**config.mk**
```make
export PLATFORM = asap7
export DESIGN_NAME = clock_freq_monitor
export DESIGN_NICKNAME = d
export VERILOG_FILES = /design/src/rtl/clock_freq_monitor.sv
export SDC_FILE = /design/constraint.sdc
export NUM_CORES = 1
export LEC_CHECK = 0
export CORE_MARGIN = 1.5
export CORE_UTILIZATION = 35
export CORNER = TC
export CTS_CLUSTER_SIZE = 30
export DETAILED_ROUTE_END_ITERATION = 16
export DONT_BUFFER_PORTS = 1
export HOLD_SLACK_MARGIN = 12.0
export SKIP_LAST_GASP = 1
export SYNTH_ARGS = -nofsm -noshare
export SYNTH_HDL_FRONTEND = slang
export SYNTH_SLANG_ARGS = --single-unit
export TNS_END_PERCENT = 1
```
**constraint.sdc**
```tcl
# times in ps, capacitances in fF
create_clock -name sclk_i -period 320 [get_ports sclk_i]
set_input_delay 96 -clock sclk_i [delete_from_list [all_inputs] [get_ports sclk_i]]
set_output_delay 96 -clock sclk_i [all_outputs]
set_load 1 [all_outputs]
```
**src/rtl/clock_freq_monitor.sv**
```systemverilog
`timescale 1ns / 1ps
// clock_freq_monitor
//   Measures the period of a slow monitored clock in sclk cycles. Declares lock after
//   LOCK_COUNT consecutive in-window periods. Flags a sticky fault when lock is lost
//   through a bad period or a timeout.
//
// Ports
//   sclk_i          system clock; all logic is on the rising edge
//   reset_i         synchronous active-high reset
//   mon_in_i        monitored clock, asynchronous to sclk_i
//   enable_i        measurement enable; low returns the FSM to idle
//   clear_fault_i   clears the sticky fault (a coincident fault event wins)
//   locked_o        period in window for LOCK_COUNT consecutive periods
//   fault_o         sticky; bad period or timeout while locked
//   period_o        last measured period, in sclk cycles
//   period_valid_o  one-cycle pulse when period_o updates
//   timeout_o       one-cycle pulse when no rising edge arrives within TIMEOUT_COUNT cycles
module clock_freq_monitor #(
  parameter int unsigned CNT_WIDTH     = 16,
  parameter int unsigned MIN_COUNT     = 90,
  parameter int unsigned MAX_COUNT     = 110,
  parameter int unsigned TIMEOUT_COUNT = 1023,
  parameter int unsigned LOCK_COUNT    = 4
) (
  input  logic                 sclk_i,
  input  logic                 reset_i,
  input  logic                 mon_in_i,
  input  logic                 enable_i,
  input  logic                 clear_fault_i,
  output logic                 locked_o,
  output logic                 fault_o,
  output logic [CNT_WIDTH-1:0] period_o,
  output logic                 period_valid_o,
  output logic                 timeout_o
);

  localparam logic [CNT_WIDTH-1:0] MinCnt     = CNT_WIDTH'(MIN_COUNT);
  localparam logic [CNT_WIDTH-1:0] MaxCnt     = CNT_WIDTH'(MAX_COUNT);
  localparam logic [CNT_WIDTH-1:0] TimeoutCnt = CNT_WIDTH'(TIMEOUT_COUNT);
  localparam logic [CNT_WIDTH-1:0] CntOne     = CNT_WIDTH'(1);
  localparam logic [3:0]           LockRun    = 4'(LOCK_COUNT);

  typedef enum logic [1:0] {StIdle, StArm, StMeasure, StLocked} state_e;

  state_e                 state_q;
  logic                   sync1_q, sync2_q, prev_q;
  logic [CNT_WIDTH-1:0]   cnt_q;
  logic [3:0]             good_run_q;
  logic                   locked_q, fault_q, period_valid_q, timeout_q;
  logic [CNT_WIDTH-1:0]   period_q;

  logic rise;
  logic good;
  logic [3:0] good_run_inc;

  assign rise         = sync2_q & ~prev_q;
  assign good         = (cnt_q >= MinCnt) && (cnt_q <= MaxCnt);
  assign good_run_inc = good_run_q + 4'd1;

  // Two-flop synchroniser followed by the edge-detect history flop.
  always_ff @(posedge sclk_i) begin
    if (reset_i) begin
      sync1_q <= 1'b0;
      sync2_q <= 1'b0;
      prev_q  <= 1'b0;
    end else begin
      sync1_q <= mon_in_i;
      sync2_q <= sync1_q;
      prev_q  <= sync2_q;
    end
  end

  always_ff @(posedge sclk_i) begin
    if (reset_i) begin
      state_q        <= StIdle;
      cnt_q          <= '0;
      good_run_q     <= '0;
      locked_q       <= 1'b0;
      fault_q        <= 1'b0;
      period_q       <= '0;
      period_valid_q <= 1'b0;
      timeout_q      <= 1'b0;
    end else begin
      period_valid_q <= 1'b0;
      timeout_q      <= 1'b0;
      // Fault-set assignments later in this block override the clear.
      if (clear_fault_i) begin
        fault_q <= 1'b0;
      end

      if (!enable_i) begin
        // Disable wins over any rise or timeout in the same cycle; fault and period hold.
        state_q    <= StIdle;
        locked_q   <= 1'b0;
        good_run_q <= '0;
        cnt_q      <= '0;
      end else begin
        if (state_q != StIdle) begin
          if (rise) begin
            cnt_q <= CntOne;
          end else if (cnt_q != TimeoutCnt) begin
            cnt_q <= cnt_q + CntOne;
          end
        end

        unique case (state_q)
          StIdle: begin
            state_q <= StArm;
            cnt_q   <= '0;
          end

          // First rise only starts the count; there is no previous edge to measure against.
          StArm: begin
            if (rise) begin
              state_q <= StMeasure;
            end
          end

          StMeasure: begin
            if (rise) begin
              period_q       <= cnt_q;
              period_valid_q <= 1'b1;
              if (good) begin
                good_run_q <= good_run_inc;
                if (good_run_inc == LockRun) begin
                  state_q  <= StLocked;
                  locked_q <= 1'b1;
                end
              end else begin
                good_run_q <= '0;
              end
            end else if (cnt_q == TimeoutCnt) begin
              timeout_q  <= 1'b1;
              good_run_q <= '0;
              locked_q   <= 1'b0;
              state_q    <= StArm;
            end
          end

          StLocked: begin
            if (rise) begin
              period_q       <= cnt_q;
              period_valid_q <= 1'b1;
              if (!good) begin
                locked_q   <= 1'b0;
                fault_q    <= 1'b1;
                good_run_q <= '0;
                state_q    <= StMeasure;
              end
            end else if (cnt_q == TimeoutCnt) begin
              timeout_q  <= 1'b1;
              locked_q   <= 1'b0;
              fault_q    <= 1'b1;
              good_run_q <= '0;
              state_q    <= StArm;
            end
          end

          default: begin
            state_q <= StIdle;
          end
        endcase
      end
    end
  end

  assign locked_o       = locked_q;
  assign fault_o        = fault_q;
  assign period_o       = period_q;
  assign period_valid_o = period_valid_q;
  assign timeout_o      = timeout_q;

endmodule
```
Yosys cells after proc, flatten, opt, wreduce, memory -nomap -nowiden. Cells that the tools add are included.

Output and inout bits: 20. Bits of input ports: 5. Word-level logic and storage cells: 75. Register bits after elaboration: 45.

Reduce and logical (&&, ||, !) cells: 15. Magnitude comparators: 2. Eq/ne operators: 10. Add/sub/neg operators: 2. Bitwise logic cells: 4. Mux-type cells: 31.

Operator list (count): $mux 16 (2); $mux 4 (5); $add 16x1->16 const B (1); $eq 16x10->1 const B (1); $ge 16x7->1 const B (1); $le 16x7->1 const B (1); $ne 16x10->1 const B (1); $mux 1 (14); $mux 2 (7); $ne 3x3->1 const B (3); $pmux 2 s4 (1); $pmux 4 s2 (1); $reduce_and 4->1 (2); $reduce_bool 2->1 (3); $reduce_or 3->1 (2); $add 4x1->4 const B (1); $eq 2x2->1 const B (2); $eq 4x3->1 const B (1); $reduce_and 2->1 (2); $reduce_or 2->1 (2); $reduce_or 4->1 (1); $not 1->1 (3); $reduce_and 3->1 (1); $eq 2x1->1 const B (1); other kinds (5) (5).

Logic depth before layout (Yosys ltp). Gate-level depths: netlist (run 1).

Depth in word-level cells: 6. Gate-level depth with buffers: 8. Depth with buffers taken out: 5.

Least setup slack after synthesis (run 1). No wires, ideal clock.

Path kind: register -> register. Start point: register cnt_q[2]. End point: register cnt_q[13]. Arrival: 301.3 ps. Setup time: 6.8 ps. Clock period less this slack: 308.1 ps. Cell stages (with the launch flop): 8. Required time: 313.2 ps. Setup slack: 11.9 ps. Buffers on the path: 2. Cell sequence: DFFHQNx1 -> OR5x1 -> OR3x1 -> BUFx6f -> OA211x2 -> BUFx6f -> AND2x2 -> OA211x2.

Cells in the longest elaborated chain, start to end: 3. Elaborated cells between the ends (all ways): 6. Classes of those cells: add/sub (1); eq/ne (1); mux (2); reduce/logical (2).

Ends and longest elaborated chain: start: declaration (RTL line 47) `logic [CNT_WIDTH-1:0] cnt_q;`; start signal: assignment (RTL line 100) `cnt_q <= CntOne;`; start signal: assignment (RTL line 102) `cnt_q <= cnt_q + CntOne;`; $add 16x1->16 or $ne 16x10->1 (tied branches) (RTL line 102, 101); $mux 16 or $reduce_bool 2->1 (tied branches); $mux 16 or $reduce_and 2->1 (tied branches).

Parallel ways exist; a longest one is shown, timed or not. The select of a mux whose other input is x is not followed. A chain may end at the register's enable or synchronous reset.

Worst setup path in the final report (run 1).
Start point: register cnt_q[2]. End point: register good_run_q[3].

Cells in the longest elaborated chain, start to end: 5. Elaborated cells between the ends (all ways): 11. Classes of those cells: order compare (2); eq/ne (2); mux (5); reduce/logical (2).

Ends and longest elaborated chain: $ge 16x7->1 or $le 16x7->1 (tied branches) (RTL line 57) `assign good = (cnt_q >= MinCnt) && (cnt_q <= MaxCnt);`; $logic_and 1x1->1 (RTL line 57); $mux 4 (RTL line 123) `if (good) begin`; $mux 4 (RTL line 120) `if (rise) begin`; $pmux 4 s2 (RTL line 106) `unique case (state_q)`; end signal: assignment (RTL line 124) `good_run_q <= good_run_inc;`; end: declaration (RTL line 48) `logic [3:0] good_run_q;`.

Parallel ways exist; a longest one is shown, timed or not.

==> results of run 1 <==
-- flip-flops by register name, indices dropped and copies added (netlist names) --
| name | count |
|---|---|
| prev_q | 1 |
| good_run_q | 4 |
| period_valid_o | 1 |
| state_q | 2 |
| locked_o | 1 |
| sync2_q | 1 |
| sync1_q | 1 |
| fault_o | 1 |
| period_o | 16 |
| timeout_o | 1 |
| cnt_q | 16 |
-- worst reg2reg max path, delay by kind of cell (launching register included) --
| kind | cells | stage delay, ps |
|---|---|---|
| AO/OA/AOI/OAI | 2 | 69 |
| AND/OR/NAND/NOR | 3 | 128 |
| buffers and inverters | 1 | 28 |
| flip-flops | 1 | 78 |
-- power groups by stage --
stage	clock network, mW	logic [mW]	registers (mW)
5_1_grt	0.101	0.0199	0.167
6_report	0.0929	0.0190	0.167
4_1_cts	0.0948	0.0190	0.167
3_3_place_gp	0	0.0189	0.175
2_1_floorplan	0	0.0172	0.174
3_5_place_dp	0	0.0189	0.175
-- final cells by class --
cell class                 instances  area, um2
inverter                          42       1.84
timing repair buffer              20       1.75
fill                             552       61.7
clock inverter                     1      0.102
multi-input combinational        185       19.5
clock buffer                       7      0.685
tap                               74       2.16
sequential                        45       13.1
-- cells in the final DEF, fill, tap and decap left out, drive strengths merged --
cell,netlist,routed
AND2,14,14
AND3,11,11
AND4,8,8
AND5,6,6
AO21,11,11
AO211,1,1
AO31,1,1
AO32,5,5
AOI21,2,2
AOI211,5,5
BUF,18,27
DFFHQN,45,45
INV,42,43
NAND2,24,24
NAND3,1,1
NOR2,11,11
NOR3,5,5
OA21,8,8
OA211,25,25
OA31,3,3
OAI21,6,6
OAI22,1,1
OR2,13,13
OR3,16,16
OR4,3,3
OR5,5,5
-- how the worst max path moves through the flow --
stage          depth (start not counted)  slack (ps)  startpoint            end
3_5_place_dp                           6          25    cnt_q[2]  good_run_q[1]
2_1_floorplan                          7          12    cnt_q[2]      cnt_q[13]
6_report                               6          15    cnt_q[2]  good_run_q[3]
5_1_grt                                5           7    cnt_q[4]  good_run_q[2]
3_3_place_gp                           5          26    cnt_q[4]  good_run_q[2]
4_1_cts                                6          17    cnt_q[2]  good_run_q[3]
-- metal layers --
layer,up-vias,track usage,share of wire,wire length (um)
M1,1029,-,-,-
M2,1412,0.116,0.42,294
M3,102,0.100,0.49,349
M4,20,0.0113,0.062,44
M5,0,0.0139,0.025,18
M6,0,0,0,0
M7,-,0,0,0
-- cell families (layout without fill, tap and decap cells) --
family / after synthesis / count (layout) / share of synthesized area
AOI/OAI and AO/OA: 68 / 68 / 0.232
buffers and inverters: 60 / 70 / 0.0942
and+or+nand+nor: 117 / 117 / 0.310
DFF: 45 / 45 / 0.364
==> qor.yml, run 1 <==
hold_path:
  worst_hold_startpoint: "reset_i"
  holdCritPathClass: "primary input to flip-flop"
  hold_end: "fault_o"
  min_path_cells: 1
power_and_ir_drop:
  sw_frac_of_total: 0.248
  power.share.clock: 0.333
  powerDensity_nw_per_um2: 7120
  ir_worst_vdd_mv: 2.26
  leakage_nw: 36.5
  p_switching_uw: 69.3
  p_int_uw: 210
  p_total_uw: 279
  combPwrFrac: 0.068
  seq_power_share: 0.599
route:
  wire_per_inst_um: 1.89
  drt_pass1_iterations: 4
  drt_iter0_markers: 97
  wirelength_um: 707
  detail-route-antenna-nets: 0
  viasPerCell: 6.85
  vias: 2563
  drc: 0
cells_and_area:
  area_growth_pct: 8.69
  design_area_um2: 39.2
  diodes: 0
  final-instance-count-excl-fill: 374
  drive_above_1_share: 0.310
  final_util: 0.388
  num-nets-final: 304
timing:
  post-route-period-util: 0.954
  fmax_ghz: 3.28
  rsz0062_at_grt: "no"
  hold_slack_ps: 23.8
  slew_violations: 0
  relSlewSlack: 0.693
  setup_ws_ps: 14.7
  hold_viol_final: 0
  worst_pin_slew_ps: 98.3
  finalSetupViolCount: 0
  finalCriticalPeriod_ps: 305
  finalSetupTns_ps: 0
  skew_ps: 7.20
clocking:
  cts_resized: 0
  htree_num_levels: 2
  cts_buffers: 5
  clock_path_buffers: 2
  cts_tree: "done"
  insertion_delay_ps: 58
  clock-root-buffer: "BUFx2"
  cts_setup_buffers: 0
  cts.clk_slew.worst_paths_ps: 45
  clock_sink_count: 45
  cts_hold_buf: 0
synthesis:
  synth_common_cells: "DFFHQNx1 (45), INVx1 (42), OA211x2 (25)"
  syn_area_um2: 36.1
  synth_warnings: 1
  netlist_instances: 290
  ys_types: 29
  yosys.area.top_type_share: 0.364
  ys_seq_elements: 45
  synthArstFlopShare: 0
  ys.flop_type: "DFFHQNx1"
  syn-mean-instance-area_um2: 0.124
  syn_nets: 295
  yosysSeqAreaShare: 0.364
  synthMostInstantiatedCell: "DFFHQNx1"
  synth.largest_area_cell: "DFFHQNx1"
  synth.top_cells.by_area: "DFFHQNx1 (36%), OA211x2 (8.1%), NAND2x1 (5.8%), INVx1 (5.1%), OR3x1 (3.9%)"
placed_design:
  pre_cts_slack_ps: 25.2
  gp_congestion: 0.555
  portBuffers: 0
  placed_cells_incl_taps: 366
  dpl_cell_area_um2: 38.4
  dp_hpwl_um: 538
job:
  drv_cap: 0
setup_path:
  ff2ff_setup_slack_ps: 15
  critical_path.cell_chain: "OR5x1 > OR3x1 > BUFx3 > OA21x2 > OR3x1 > OA211x2"
  crit_buf_inv: 1
  crit_type: "flip-flop to flip-flop"
  r2r_start: "cnt_q[2]"
  crit_family: "simple AND/OR/NAND/NOR gates"
  worstPathMaxFanout: 9
  ff2ff_path_depth: 6
  startpoint_type: "flip-flop"
  cp.arrival_ps: 361
  r2r-end: "good_run_q[3]"
  critPathRequiredTime_ps: 376
  max_stage_delay_ps: 78
  crit_top_cell: "OR3x1"
  slowest_stage: "DFFHQNx1"
  cp-end-kind: "flip-flop"
floorplanning:
  initial_utilization: 0.357
  row_count: 37
  die_w_um: 13.1
  die_h_um: 13.1
  coreArea_um2: 101
  die-area_um2: 173
  num_io_pins: 25
global_routing:
  grt_usage: 0.0499
  overflow: 0
  first_global_vias: 2400
  grt_max_degree: 22
  grt_pass1_wl_um: 1170
outcome:
  status: "completed"
(Power assumes the default switching activity.)
==> run 2: changes to the inputs <==
Settings changed: CELL_PAD_IN_SITES_DETAIL_PLACEMENT from default to 0, CELL_PAD_IN_SITES_GLOBAL_PLACEMENT from default to 1, PLACE_DENSITY_LB_ADDON from default to 0.1.
Clock period 320 ps to 330 ps, I/O delays scaled along.
==> run 2 against run 1 <==
Compared with the run above:
- critical path depth unchanged
- first-iteration DRC count fell by 31%
- critical endpoint is now cnt_q[15]
- flip-flop and latch count did not move
- highest routed layer unchanged
- maximum frequency decreased by 1.4%
==> qor.yml, run 2 (synthesized netlist as in run 1, its figures left out) <==
outcome:
  status: "completed"  # unchanged
power_and_ir_drop:
  ir_worst_vdd_mv: 2.77  # was 2.26 mV
  leakage_nw: 37.2  # was 36.5 nW
  powerDensity_nw_per_um2: 7600  # was 7120 nW/um2
  p_total_uw: 300  # was 279 uW
cells_and_area:
  drive_above_1_share: 0.310  # unchanged
  area_growth_pct: 9.63  # was 8.69%
  final_util: 0.392  # was 0.388
  multi_input_area_um2: 19.5  # unchanged
  final-seq-area_um2: 13.1  # unchanged
  diodes: 0  # unchanged
  num-nets-final: 304  # unchanged
  layout.cells.most_common: "DFFHQNx1"  # unchanged
  fill_cells: 521  # was 552
  layout_common_cells: "DFFHQNx1 (45), INVx1 (42), OA211x2 (25), NAND2x1 (24), BUFx3 (20)"  # unchanged
timing:
  relSlewSlack: 0.665  # was 0.693
  post-route-period-util: 0.938  # was 0.954
  rsz0062_at_grt: "no"  # unchanged
  hold_slack_ps: 22.8  # was 23.8 ps
  skew_ps: 7.73  # was 7.20 ps
  finalSetupViolCount: 0  # unchanged
  finalSetupTns_ps: 0  # unchanged
  worst_pin_slew_ps: 107  # was 98.3 ps
  fmax_ghz: 3.23  # was 3.28 GHz
  finalCriticalPeriod_ps: 309  # was 305 ps
  hold_viol_final: 0  # unchanged
  slew_violations: 0  # unchanged
setup_path:
  crit_type: "flip-flop to flip-flop"  # unchanged
  cp-end-kind: "flip-flop"  # unchanged
  startpoint_type: "flip-flop"  # unchanged
  cp.arrival_ps: 353  # was 361 ps
  critPathRequiredTime_ps: 373  # was 376 ps
  worstPathMaxFanout: 9  # unchanged
global_routing:
  grt_max_degree: 22  # unchanged
  busiest_layer: "M2"  # unchanged
  first_global_vias: 2278  # was 2400
  overflow: 0  # unchanged
  grtUsagem4: 0.0140  # was 0.0113
  grt_use_m3: 0.0993  # was 0.100
  grt_pass1_wl_um: 1220  # was 1170 um
  use_m2: 0.134  # was 0.116
  grt_usage: 0.0542  # was 0.0499
route:
  wirelength_um: 775  # was 707 um
  drt_iter0_markers: 67  # was 97
  wl_m3_um: 346  # was 349 um
  vias: 2563  # unchanged
  viasPerCell: 6.85  # unchanged
  drt_pass1_iterations: 3  # was 4
  m4_length_um: 37  # was 44 um
  detail-route-antenna-nets: 0  # unchanged
  wl_m2_um: 367  # was 294 um
  wire_per_inst_um: 2.07  # was 1.89 um
  drc: 0  # unchanged
floorplanning:
  die-area_um2: 173  # unchanged
  die_h_um: 13.1  # unchanged
  num_io_pins: 25  # unchanged
  initial_utilization: 0.357  # unchanged
  die_w_um: 13.1  # unchanged
  coreArea_um2: 101  # unchanged
  row_count: 37  # unchanged
placed_design:
  portBuffers: 0  # unchanged
  dp_hpwl_um: 580  # was 538 um
  gp_congestion: 0.533  # was 0.555
hold_path:
  holdCritPathClass: "primary input to flip-flop"  # unchanged
clocking:
  cts.clk_slew.worst_paths_ps: 45  # about the same
  clock-root-buffer: "BUFx2"  # unchanged
  clock_path_buffers: 2  # unchanged
  insertion_delay_ps: 60  # was 58 ps
  cts_tree: "done"  # unchanged
  cts_setup_buffers: 0  # unchanged
  cts_resized: 0  # unchanged
  cts_hold_buf: 0  # unchanged
  clock_sink_count: 45  # unchanged
  cts_buffers: 5  # unchanged
  htree_num_levels: 2  # unchanged
job:
  drv_cap: 0  # unchanged
## run 2: cell count changes in the layout (fill, tap and decap cells not counted)
cell,delta
BUFx4f,-1
INVx6,+1
INVx5,-1
BUFx24,+1
## run 2: path summary, 6_finish.rpt
| kind | startpoint | to | slack [ps] | cells after the start |
|---|---|---|---|---|
| max | cnt_q[7] | cnt_q[15] | 21 | 6 |
| max reg2reg | cnt_q[7] | cnt_q[15] | 21 | 6 |
| min | reset_i | fault_o | 23 | 1 |
| min reg2reg | sync1_q | sync2_q | 48 | 1 |
## run 2: cell type report
type / instances / area share
Multi-Input combinational cell: 185 / 0.494
Sequential cell: 45 / 0.332
Tap cell: 74 / 0.0546
Inverter: 42 / 0.0465
Timing Repair Buffer: 20 / 0.0443
Clock buffer: 7 / 0.0255
Clock inverter: 1 / 0.00295
## run 2: per-layer routing
metal / up-vias / part of all wire
M5: 0 / 0.031
M2: 1429 / 0.47
M4: 19 / 0.048
M7: - / 0
M1: 1029 / -
M3: 86 / 0.45
M6: 0 / 0
## run 2: where the power goes
part / internal (mW) / leakage (nW) / switching (mW) / total, mW
registers: 0.161 / 9.87 / 0.000871 / 0.162
clock network: 0.0603 / 1.52 / 0.0593 / 0.120
logic: 0.00669 / 25.8 / 0.0120 / 0.0188
## run 2: critical path: stages, from the launching register on
cell and delay (ps):
DFFHQNx1 68, OR5x1 66, OR3x1 38, BUFx3 29
OR3x1 37, OR4x1 42, AOI21x1 13
## run 2: through the flow
stage	setup WS, ps	cells	area [um2]
floorplan	21.9	290	36.1
global placement	33.8	366	38.4
detailed placement	31.0	366	38.4
CTS	23.1	374	39.5
global route	11.2	374	39.5
finish	20.5	374	39.5
